### src/rtl/alu16_reg.sv
// Registered 16-bit ALU: add/sub/and/or/not/pass with adder carry flags.
// Flags always report the adder carries out of the top two bit positions.
module alu16_reg #(
    parameter int WIDTH = 16
) (
    input  logic             clk,
    input  logic             rst,
    input  logic [WIDTH-1:0] x,
    input  logic [WIDTH-1:0] y,
    input  logic [2:0]       fnsel,
    output logic [WIDTH-1:0] z,
    output logic             c_n,
    output logic             c_n_minus_1
);

    logic             cin;
    logic [WIDTH-1:0] y1;
    logic [WIDTH-1:0] lo;
    logic [1:0]       hi;
    logic [WIDTH-1:0] sum;
    logic [WIDTH-1:0] res;

    // Split the adder so the carry into the top bit is directly visible.
    always_comb begin
        cin = fnsel[0];
        y1  = y ^ {WIDTH{cin}};
        lo  = {1'b0, x[WIDTH-2:0]}
            + {1'b0, y1[WIDTH-2:0]}
            + {{(WIDTH-1){1'b0}}, cin};
        hi  = {1'b0, x[WIDTH-1]}
            + {1'b0, y1[WIDTH-1]}
            + {1'b0, lo[WIDTH-1]};
        sum = {hi[0], lo[WIDTH-2:0]};
    end

    always_comb begin
        res = '0;
        unique case (fnsel)
            3'd0:    res = sum;
            3'd1:    res = sum;
            3'd2:    res = x & y;
            3'd3:    res = x | y;
            3'd5:    res = ~x;
            3'd6:    res = x;
            default: res = '0;
        endcase
    end

    always_ff @(posedge clk) begin
        if (rst) begin
            z           <= '0;
            c_n         <= 1'b0;
            c_n_minus_1 <= 1'b0;
        end else begin
            z           <= res;
            c_n         <= hi[1];
            c_n_minus_1 <= lo[WIDTH-1];
        end
    end

endmodule

### config.mk
export PLATFORM = ihp-sg13g2
export DESIGN_NAME = alu16_reg
export DESIGN_NICKNAME = d
export VERILOG_FILES = /design/src/rtl/alu16_reg.sv
export SDC_FILE = /design/constraint.sdc
export NUM_CORES = 1
export LEC_CHECK = 0
export ABC_CLOCK_PERIOD_IN_PS = 2170
export BUFFER_PORTS_ARGS = -buffer_cell sg13g2_buf_4
export CAP_MARGIN = 30
export CORE_MARGIN = 20
export CORE_UTILIZATION = 51
export DETAILED_ROUTE_END_ITERATION = 16
export PLACE_DENSITY_LB_ADDON = 0.2
export SKIP_CTS_REPAIR_TIMING = 1
export SYNTH_ARGS = -nofsm -noshare
export SYNTH_HDL_FRONTEND = slang
export SYNTH_SLANG_ARGS = --single-unit
export TNS_END_PERCENT = 50
### constraint.sdc
create_clock -name clk -period 2.17 [get_ports clk]
set_clock_uncertainty 0.2 [all_clocks]
set_input_delay 0.1085 -clock clk [delete_from_list [all_inputs] [get_ports clk]]
set_output_delay 0.1085 -clock clk [all_outputs]
set_load 0.005 [all_outputs]
Word level (Yosys, flattened, before mapping):

Index checks and enable logic that the tools add are counted.

* add/sub/neg operators: 4
* equal/unequal tests: 5
* mux-type cells: 1
* bitwise operators: 4
* reductions and logical operators: 2

Operators by type and width (count)
* one-hot mux 16 bit (5 select lines): 1
* adder 15 x 15 -> 16 bit: 1
* adder 16 x 1 -> 16 bit: 1
* bitwise AND 16 bit: 1
* inverter 16 bit: 1
* bitwise OR 16 bit: 1
* XOR 16 bit: 1
* == test 3 x 2 -> 1 bit, second input constant: 2
* == test 3 bit, second input constant: 2
* == test 3 x 1 -> 1 bit, second input constant: 1
* logical NOT 3 bit: 1
* adder 1 x 1 -> 2 bit: 1
* adder 2 x 1 -> 2 bit: 1
* OR reduction 2 bit: 1

* register bits: 18
* input port bits: 37
* output and inout port bits: 18
* logic and storage cells: 19

Depth between registers and ports, before layout:

Gate-level depths: netlist of run 1.

* depth after elaboration: 5
* depth in mapped cells: 17
* mapped depth without buffers: 13

Worst setup path before layout of run 1:

OpenSTA, ideal clock, no wires.

* path kind: in2reg
* from: input port y[1]
* to: register z[15]
* library setup time: 120 ps
* data arrival time: 1812 ps
* required time: 1850 ps
* slack: 38 ps
* stages on the path: 17
* buffers on the path: 4
* cells stage by stage: buf_4 > a21o_1 > o21ai_1 > a221oi_1 > buf_4 > a221oi_1 > buf_2 > o21ai_1 > o21ai_1 > nand3_1 > o21ai_1 > a22oi_1 > or3_1 > buf_4 > nor4_2 > o21ai_1 > nand4_1

* longest elaborated chain between the ends: 5

RTL lines
* from (decl): RTL line 9 `input logic [WIDTH-1:0] y,`
* XOR 16 bit: RTL line 26 `y1 = y ^ {WIDTH{cin}};`
* adder 15 x 15 -> 16 bit: RTL line 28 `+ {1'b0, y1[WIDTH-2:0]}`
* adder 16 x 1 -> 16 bit: RTL line 29 `+ {{(WIDTH-1){1'b0}}, cin};`
* adder 2 x 1 -> 2 bit: RTL line 32 `+ {1'b0, lo[WIDTH-1]};`
* one-hot mux 16 bit (5 select lines): RTL line 38 `unique case (fnsel)`
* to (signal assigned): RTL line 55 `z <= res;`
* to (decl): RTL line 11 `output logic [WIDTH-1:0] z,`

No other way between the ends.
A chain may end at the register's enable or synchronous reset.

Worst setup path in the final report of run 1:

* from: input port x[1]
* to: register z[15]

* longest elaborated chain between the ends: 4

RTL lines
* from (decl): RTL line 8 `input logic [WIDTH-1:0] x,`
* adder 15 x 15 -> 16 bit: RTL line 28
* adder 16 x 1 -> 16 bit: RTL line 29
* adder 2 x 1 -> 2 bit: RTL line 32
* one-hot mux 16 bit (5 select lines): RTL line 38

No other way between the ends.

==> results of run 1 <==
[worst min-delay path, cell delays in order]
cell and delay [ns]:
buf_4 0.09, o21ai_1 0.07, o21ai_1 0.09, a21oi_1 0.03
[layout make-up]
class	count	area share, %
clock buffer	5	0.929
sequential	18	11.3
multi-input combinational	475	58.9
clock inverter	2	0.139
tie	18	1.67
inverter	28	1.95
timing repair buffer	196	25.1
[metrics by stage]
step	setup TNS, ns	util [%]	cell area (µm²)	setup slack, ns
floorplan	0	-	6320	0.0379
global placement	-0.472	63.9	7440	-0.135
detailed placement	-1.25	63.9	7440	-0.206
CTS	-0.00597	64.6	7520	-0.00597
global route	-0.325	67.2	7820	-0.0637
finish	0	67.2	7820	0.0661
[layer usage]
| layer | vias up | global-route usage [%] |
|---|---|---|
| Metal3 | 194 | 14.6 |
| Metal4 | 0 | 0.0623 |
| Metal5 | - | 0 |
| Metal2 | 2079 | 22.8 |
| Metal1 | 2365 | - |
[where the power goes]
group | internal [mW] | switching (mW)
clock | 0.0874 | 0.0785
combinational | 0.274 | 0.335
sequential | 0.484 | 0.00549
[how the worst max path moves through the flow]
stage | start | to | slack [ns] | cells past startpoint
floorplan | y[1] | z[15]$_SDFF_PP0_ | 0.04 | 17
global placement | x[1] | z[15]$_SDFF_PP0_ | -0.13 | 15
detailed placement | fnsel[0] | z[15]$_SDFF_PP0_ | -0.21 | 14
global route | x[1] | z[7]$_SDFF_PP0_ | -0.06 | 18
finish | x[1] | z[15]$_SDFF_PP0_ | 0.07 | 17
CTS | fnsel[0] | z[15]$_SDFF_PP0_ | -0.006 | 14
[state kept, by name, summed over array words and instances (netlist names)]
signal and flops:
c_n 1, c_n_minus_1 1, z 16
[placed cells by master (no fill, tap or decap), types with 5 or more instances in the layout]
cell type  count
a21o_1        11
a21oi_1       56
a221oi_1      21
a22oi_1       18
and2_1        15
and3_1         5
and4_1         5
buf_1        122
buf_2         13
buf_4         57
dfrbpq_1      18
inv_1         30
nand2_1       56
nand2b_1      14
nand3_1       32
nand4_1        8
nor2_1        52
nor2b_1        9
nor3_1        24
o21ai_1       90
or2_1         10
tiehi         18
xnor2_1       14
xor2_1         8
[logic make-up after synthesis]
logic type / Yosys count
muxes: 4
other: 1
buffers and inverters: 94
xor gates and xnor gates: 22
DFF: 18
and+or+nand+nor: 249
AOI/OAI and AO/OA: 200
==> impl_metrics.py, run 1 <==
metrics = {
    "status": {
        "outcome": "complete, no violations",
    },
    "critical_path": {
        "cp_max_fo": 6,
        "crit_family": "compound AO/OA/AOI/OAI gates",
        "crit_buf_inv": 4,
        "crit_required_ns": 2.04,
        "crit_top_cell": "o21ai_1",
        "critPathKind": "in -> reg",
        "endpoint_kind": "flop",
        "worstSetupStartpointType": "input port",
        "cp.arrival_ns": 1.97,
        "cp_slowest_cell": "o21ai_1",
        "crit_chain": "buf_16 -> nand2b_1 -> buf_1 -> nor2_2 -> o21ai_1 -> a221oi_1 -> buf_2 -> o21ai_1 -> o21ai_1 -> nand3_1 -> o21ai_1 -> a21oi_1 -> or3_1 -> buf_1 -> nor4_2 -> o21ai_1 -> nand4_1",
        "slowest_delay_ns": 0.21,
    },
    "min_path": {
        "whs_path_depth": 4,
        "hp-start": "fnsel[2]",
        "whs_endpoint": "z[14]$_SDFF_PP0_",
        "min_path_type": "in -> reg",
    },
    "route": {
        "wl_metal3_um": 7080,
        "drt-initial-drc-count": 299,
        "metal2_length_um": 7500,
        "wire_per_inst_um": 20.9,
        "ant_nets": 0,
        "drt_wl_total_um": 15500,
        "vias": 4638,
        "dr.pass1.iters": 5,
        "wl_metal4_um": 953,
        "top_layer_used": "Metal4",
        "drcViolationCount": 0,
        "avgViaCountPerCell": 6.25,
    },
    "die": {
        "die_x_um": 150,
        "dieArea_um2": 22600,
        "tap_cells": 0,
        "io_pins": 55,
        "rows": 28,
        "dieHeight_um": 150,
        "initial_core_util_pct": 53.3,
        "core-area_um2": 11600,
    },
    "finish": {
        "fillCellCount": 630,
        "multi_input_area_um2": 4600,
        "final_nets": 779,
        "seq_area_um2": 882,
        "layout-drive-gt1-share_pct": 12.0,
        "diodes": 0,
        "fin_cells": 742,
        "area_growth_pct": 26.1,
    },
    "placement": {
        "place_inst": 718,
        "dp.final_hpwl_um": 12400,
        "place_congestion": 0.497,
        "portBuffers": 54,
    },
    "global_route": {
        "grt_pass1_vias": 4320,
        "grtUsageTotal_pct": 9.11,
        "grt_max_degree": 9,
        "antenna_found_initial": 0,
        "gr-total-overflow": 0,
        "grt_pass1_wl_um": 24800,
    },
    "timing": {
        "finalCritPeriodShare_pct": 97.0,
        "period_needed_ns": 2.10,
        "setup_viol": 0,
        "drv_fanout": 0,
        "rsz0062_at_grt": "yes",
        "holdWs_ns": 0.0326,
        "slew_headroom_pct": 91.0,
        "tightest_slew_ns": 0.225,
        "slew_viol_final": 0,
        "max_freq_mhz": 475,
        "hold_violations": 0,
    },
    "clock_network": {
        "cts-buffers-inserted": 5,
        "cts_max_level": 2,
        "cts.sinks": 18,
        "cts_tree": "done",
        "cts_buffer_depth": 2,
        "root_buffer": "buf_4",
        "clkTransAtPathRegs_ns": 0.04,
    },
    "logic_synthesis": {
        "yosysTopAreaCellShare_pct": 14.2,
        "synth_cells": 588,
        "syn_area_um2": 6200,
        "synth_comb_area_leader": "simple AND/OR/NAND/NOR gates",
        "netlist_top_cells_area": "dfrbpq_1 (14%), o21ai_1 (13%), a21oi_1 (8.8%)",
        "synth_commonest_cells": "o21ai_1 (90), a21oi_1 (60), nand2_1 (60), nor2_1 (56), buf_1 (47)",
        "yosys_warnings": 1,
        "synth_cell_types": 31,
        "synth-compound-area-share_pct": 32.3,
        "ys.flop_type": "dfrbpq_1",
        "avgSynthCellArea_um2": 10.5,
        "ys_seq_area_share_pct": 14.2,
        "yosysMostFrequentCell": "o21ai_1",
        "synthMuxAreaShare_pct": 1.17,
        "synth_xor_area_share_pct": 5.15,
        "yosysTopAreaCell": "dfrbpq_1",
        "synthSimpleGateAreaFrac_pct": 34.8,
        "ys_ff_latch": 18,
    },
    "pwr": {
        "p_leak_nw": 282,
        "total_power_mw": 1.26,
        "ir_drop_v": 0.00413,
        "powerDensity_nw_per_um2": 162,
    },
    "job": {
        "drv_cap": 0,
    },
}
Power figures use the tool's default switching activity.
==> run 2: changes to the inputs <==
--- a/config.mk
+++ b/config.mk
@@ -11,6 +11,7 @@
 export CORE_MARGIN = 20
 export CORE_UTILIZATION = 51
 export DETAILED_ROUTE_END_ITERATION = 16
+export HOLD_SLACK_MARGIN = 0.15
 export PLACE_DENSITY_LB_ADDON = 0.2
 export SKIP_CTS_REPAIR_TIMING = 1
 export SYNTH_ARGS = -nofsm -noshare
==> impl_metrics.py, run 2 (synthesis gave the netlist of run 1 again) <==
metrics = {
    "finish": {
        "final_common_cell": "buf_1",
        "area_growth_pct": 30.1,
        "final_core_util_pct": 69.3,
        "fin_cells": 757,
        "seq_area_um2": 882,
        "top_register": "z",
        "multi_input_area_um2": 4600,
        "diodes": 0,
        "final_cell_mix": "buf_1 (122), o21ai_1 (90), buf_4 (57), nand2_1 (56), a21oi_1 (56)",
        "final_nets": 794,
        "layout-drive-gt1-share_pct": 11.8,
        "largest_reg_flops": 16,
        "fillCellCount": 618,
        "top_regs": "z (16), c_n (1), c_n_minus_1 (1)",
    },
    "clock_network": {
        "clkTransAtPathRegs_ns": 0.04,
        "root_buffer": "buf_4",
        "cts_max_level": 2,
        "cts.sinks": 18,
        "cts_tree": "done",
        "cts-buffers-inserted": 5,
        "cts_buffer_depth": 2,
    },
    "route": {
        "vias": 4700,
        "drt_wl_total_um": 15800,
        "dr.pass1.iters": 4,
        "wl_metal4_um": 868,
        "ant_nets": 0,
        "metal2_length_um": 7790,
        "wl_metal3_um": 7140,
        "drcViolationCount": 0,
        "wire_per_inst_um": 20.9,
        "drt-initial-drc-count": 306,
        "avgViaCountPerCell": 6.21,
    },
    "critical_path": {
        "endpoint_kind": "flop",
        "slowest_delay_ns": 0.21,
        "cp_max_fo": 6,
        "crit_buf_inv": 4,
        "cp_slowest_cell": "o21ai_1",
        "critical_path_depth": 17,
        "critPathKind": "in -> reg",
        "cp.arrival_ns": 1.98,
        "crit_top_cell": "o21ai_1",
        "worstSetupStartpointType": "input port",
        "crit_family": "compound AO/OA/AOI/OAI gates",
        "worstSetupStartpoint": "x[1]",
        "crit_chain": "buf_16 -> nand2b_1 -> buf_1 -> nor2_2 -> o21ai_1 -> a221oi_1 -> buf_2 -> o21ai_1 -> o21ai_1 -> nand3_1 -> o21ai_1 -> a21oi_1 -> or3_1 -> buf_1 -> nor4_2 -> o21ai_1 -> nand4_1",
        "crit_required_ns": 2.04,
    },
    "timing": {
        "finalCritPeriodShare_pct": 97.2,
        "tightest_slew_ns": 0.229,
        "hold_violations": 0,
        "setup_tns_ns": 0,
        "period_needed_ns": 2.11,
        "setup_viol": 0,
        "slew_viol_final": 0,
        "rsz0062_at_grt": "yes",
        "max_freq_mhz": 474,
        "drv_fanout": 0,
        "slew_headroom_pct": 90.9,
    },
    "die": {
        "rows": 28,
        "initial_core_util_pct": 53.3,
        "die_x_um": 150,
        "core-area_um2": 11600,
        "tap_cells": 0,
        "io_pins": 55,
        "dieHeight_um": 150,
        "dieArea_um2": 22600,
    },
    "min_path": {
        "hp-start": "fnsel[0]",
        "whs_path_depth": 5,
        "min_path_type": "in -> reg",
        "whs_endpoint": "z[2]$_SDFF_PP0_",
    },
    "job": {
        "drv_cap": 0,
    },
    "global_route": {
        "grt_pass1_vias": 4320,
        "grt_pass1_wl_um": 24800,
        "grtUsageTotal_pct": 9.11,
        "grt_max_degree": 9,
        "antenna_found_initial": 0,
        "gr-total-overflow": 0,
    },
    "placement": {
        "place_inst": 718,
        "place_congestion": 0.497,
        "dp.final_hpwl_um": 12400,
        "portBuffers": 54,
    },
    "pwr": {
        "powerDensity_nw_per_um2": 159,
        "p_leak_nw": 271,
        "ir_drop_v": 0.00308,
    },
    "status": {
        "outcome": "complete, no violations",
    },
}
==> run 2: cell types whose count changed in the layout (fill, tap and decap cells not counted), sizes merged <==
cell / change
dlygate4sd3: +15
==> run 2: how the worst max path moves through the flow <==
stage / end / slack, ns
global route: z[7]$_SDFF_PP0_ / -0.07
detailed placement: z[15]$_SDFF_PP0_ / -0.21
floorplan: z[15]$_SDFF_PP0_ / 0.04
finish: z[15]$_SDFF_PP0_ / 0.06
CTS: z[15]$_SDFF_PP0_ / -0.006
global placement: z[15]$_SDFF_PP0_ / -0.13
==> run 2: cell type report <==
type,instances,share of cell area (%)
Inverter,28,1.89
Multi-Input combinational cell,475,57.1
Tie cell,18,1.62
Sequential cell,18,10.9
Clock inverter,2,0.135
Timing Repair Buffer,211,27.4
Clock buffer,5,0.900
==> run 2: per-layer routing <==
layer	vias to the layer above	part of all wire [%]	track usage, %
Metal1	2393	-	-
Metal5	-	0.076	0
Metal2	2109	49	22.8
Metal3	194	45	14.6
Metal4	4	5.5	0.0623
==> run 2: tightest hold or removal path, stage by stage <==
cell and delay [ns]:
buf_8 0.07, buf_1 0.09, a21oi_1 0.08, o21ai_1 0.06
and2_1 0.07
==> run 2: power by group <==
part           internal (mW)  switching [mW]
Sequential             0.484         0.00548
Combinational          0.289           0.338
Clock                 0.0874          0.0786
==> run 2: stage by stage <==
| stage | instance area [µm²] | power, mW | worst slack [ns] | hold WS, ns |
|---|---|---|---|---|
| 2_1_floorplan | 6320 | 0.865 | 0.0379 | 0.0636 |
| 4_1_cts | 7520 | 1.22 | -0.00597 | -0.119 |
| 3_5_place_dp | 7440 | 1.06 | -0.206 | 0.0813 |
| 3_3_place_gp | 7440 | 1.04 | -0.135 | 0.0759 |
| 6_report | 8060 | 1.28 | 0.0616 | 0.131 |
| 5_1_grt | 8060 | 1.36 | -0.0662 | 0.145 |
==> run 3: changes to the inputs <==
--- a/config.mk
+++ b/config.mk
@@ -5,11 +5,12 @@
 export SDC_FILE = /design/constraint.sdc
 export NUM_CORES = 1
 export LEC_CHECK = 0
+export ABC_AREA = 1
 export ABC_CLOCK_PERIOD_IN_PS = 2170
 export BUFFER_PORTS_ARGS = -buffer_cell sg13g2_buf_4
 export CAP_MARGIN = 30
 export CORE_MARGIN = 20
-export CORE_UTILIZATION = 51
+export CORE_UTILIZATION = 49
 export DETAILED_ROUTE_END_ITERATION = 16
 export HOLD_SLACK_MARGIN = 0.15
 export PLACE_DENSITY_LB_ADDON = 0.2
==> impl_metrics.py, run 3 <==
metrics = {
    "timing": {
        "setup_tns_ns": 0,
        "tightest_slew_ns": 0.265,
        "slew_viol_final": 0,
        "max_freq_mhz": 471,
        "slew_headroom_pct": 89.4,
        "hold_violations": 0,
        "setup_viol": 0,
        "finalCritPeriodShare_pct": 97.8,
        "period_needed_ns": 2.12,
        "drv_fanout": 0,
    },
    "die": {
        "dieHeight_um": 121,
        "core-area_um2": 6060,
        "initial_core_util_pct": 52.7,
        "rows": 20,
        "die_x_um": 121,
        "tap_cells": 0,
        "io_pins": 55,
        "dieArea_um2": 14600,
    },
    "critical_path": {
        "cp_slowest_cell": "dlygate4sd3_1",
        "cp.arrival_ns": 2.00,
        "slowest_delay_ns": 0.39,
        "crit_required_ns": 2.04,
        "worstSetupStartpointType": "input port",
        "worstSetupStartpoint": "fnsel[1]",
        "endpoint": "z[7]$_SDFF_PP0_",
        "endpoint_kind": "flop",
        "cp_max_fo": 5,
        "crit_chain": "buf_4 -> inv_1 -> nor2_1 -> inv_1 -> nor2_1 -> inv_1 -> o21ai_1 -> buf_1 -> a21oi_1 -> dlygate4sd3_1 -> a21oi_1 -> dlygate4sd3_1",
        "crit_top_cell": "inv_1",
        "critPathKind": "in -> reg",
    },
    "logic_synthesis": {
        "synth_cells": 280,
        "synthMuxAreaShare_pct": 0,
        "ys_seq_area_share_pct": 27.6,
        "syn_area_um2": 3190,
        "synth_comb_area_leader": "simple AND/OR/NAND/NOR gates",
        "yosysTopAreaCellShare_pct": 27.6,
        "synthSimpleGateAreaFrac_pct": 33.8,
        "yosys_warnings": 1,
        "netlist_top_cells_area": "dfrbpq_1 (28%), a21oi_1 (12%), nand2_1 (9.6%)",
        "avgSynthCellArea_um2": 11.4,
        "yosysMostFrequentCell": "nand2_1",
        "ys_ff_latch": 18,
        "yosysTopAreaCell": "dfrbpq_1",
        "synth-compound-area-share_pct": 21.2,
        "synth_cell_types": 22,
        "synth_xor_area_share_pct": 7.28,
        "synth_commonest_cells": "nand2_1 (42), a21oi_1 (41), inv_1 (35), nand3_1 (30), nor2_1 (30)",
        "ys.flop_type": "dfrbpq_1",
    },
    "global_route": {
        "grtUsageTotal_pct": 6.87,
        "grt_pass1_wl_um": 11200,
        "grt_max_degree": 9,
        "gr-total-overflow": 0,
        "grt_pass1_vias": 1908,
        "antenna_found_initial": 0,
    },
    "min_path": {
        "whs_path_depth": 6,
        "min_path_type": "in -> reg",
        "hp-start": "x[4]",
    },
    "finish": {
        "layout-drive-gt1-share_pct": 16.5,
        "final_cell_mix": "buf_4 (58), dlygate4sd3_1 (44), a21oi_1 (41), nand2_1 (38), inv_1 (37)",
        "diodes": 0,
        "area_growth_pct": 55.2,
        "final_nets": 448,
        "final_common_cell": "buf_4",
        "top_register": "z",
        "largest_reg_flops": 16,
        "top_regs": "z (16), c_n (1), c_n_minus_1 (1)",
        "fin_cells": 411,
    },
    "clock_network": {
        "cts_tree": "done",
        "root_buffer": "buf_4",
        "cts_buffer_depth": 2,
        "cts-buffers-inserted": 5,
        "clkTransAtPathRegs_ns": 0.05,
        "cts_max_level": 2,
        "cts.sinks": 18,
    },
    "status": {
        "outcome": "complete, no violations",
    },
    "route": {
        "dr.pass1.iters": 4,
        "drcViolationCount": 0,
        "wl_metal3_um": 3390,
        "drt-initial-drc-count": 90,
        "drt_wl_total_um": 8300,
        "wl_metal4_um": 525,
        "wire_per_inst_um": 20.2,
        "vias": 2251,
        "avgViaCountPerCell": 5.48,
        "metal2_length_um": 4390,
        "ant_nets": 0,
    },
    "pwr": {
        "total_power_mw": 1.02,
        "p_leak_nw": 116,
        "powerDensity_nw_per_um2": 205,
        "ir_drop_v": 0.00355,
    },
    "placement": {
        "place_congestion": 0.504,
        "dp.final_hpwl_um": 5790,
        "place_inst": 355,
        "portBuffers": 54,
    },
    "job": {
        "drv_cap": 0,
    },
}
-- run 3: cell types whose count changed in the layout (fill, tap and decap cells not counted), sizes merged, moves of 9 or more --
cell | previous run | this run
or2 | 10 | 0
dlygate4sd3 | 19 | 44
nand2 | 60 | 43
o21ai | 90 | 23
buf | 197 | 77
a21oi | 60 | 42
a22oi | 18 | 0
nor3 | 25 | 0
xnor2 | 14 | 5
and2 | 15 | 0
a221oi | 21 | 3
nor2 | 56 | 31
-- run 3: cells by family after synthesis --
family,after synthesis
AND/OR/NAND/NOR,129
AO/OA/AOI/OAI,71
buffers and inverters,45
flip-flops,18
XOR/XNOR,16
other,1
-- run 3: layout make-up --
| cell class | instances | area (µm²) |
|---|---|---|
| clock inverters | 2 | 10.9 |
| inverters | 36 | 209 |
| fillers | 244 | 1110 |
| flip-flops and latches | 18 | 882 |
| clock buffers | 5 | 72.6 |
| tie cells | 18 | 131 |
| repair buffers | 116 | 1640 |
| multi-input cells | 216 | 2010 |
-- run 3: how the worst min path moves through the flow --
stage	endpoint	slack, ns
finish	z[5]$_SDFF_PP0_	0.15
global route	z[5]$_SDFF_PP0_	0.15
CTS	c_n_minus_1$_SDFF_PP0_	-0.15
detailed placement	c_n_minus_1$_SDFF_PP0_	0.05
global placement	c_n_minus_1$_SDFF_PP0_	0.06
floorplan	c_n$_SDFF_PP0_	-0.04
-- run 3: metrics by stage --
step | setup slack, ns | hold slack [ns] | util (%) | area, µm²
CTS | 0.190 | -0.151 | 68.8 | 4170
global placement | 0.0538 | 0.0553 | 67.5 | 4090
floorplan | 0.166 | -0.0388 | - | 3310
finish | 0.0480 | 0.155 | 81.7 | 4950
global route | -0.0633 | 0.154 | 81.7 | 4950
detailed placement | -0.0108 | 0.0532 | 67.5 | 4090
-- run 3: power breakdown --
part           switching [mW]  internal (mW)  total, mW
Combinational           0.163          0.194      0.358
Clock                  0.0848         0.0876      0.172
Sequential            0.00462          0.480      0.485
Total                   0.253          0.762       1.02
-- run 3: critical path, delay by kind of cell --
kind | cells | cell delay, ns
AOI/OAI and AO/OA | 3 | 0.24
buffers and inverters | 7 | 1.28
and+or+nand+nor | 2 | 0.35
-- run 3: metal layers --
layer / GRT usage, % / vias to the layer above / share of wire [%]
Metal5: 0 / - / 0.012
Metal4: 0 / 2 / 6.3
Metal3: 11.3 / 90 / 41
Metal2: 16.9 / 982 / 53
Metal1: - / 1177 / -
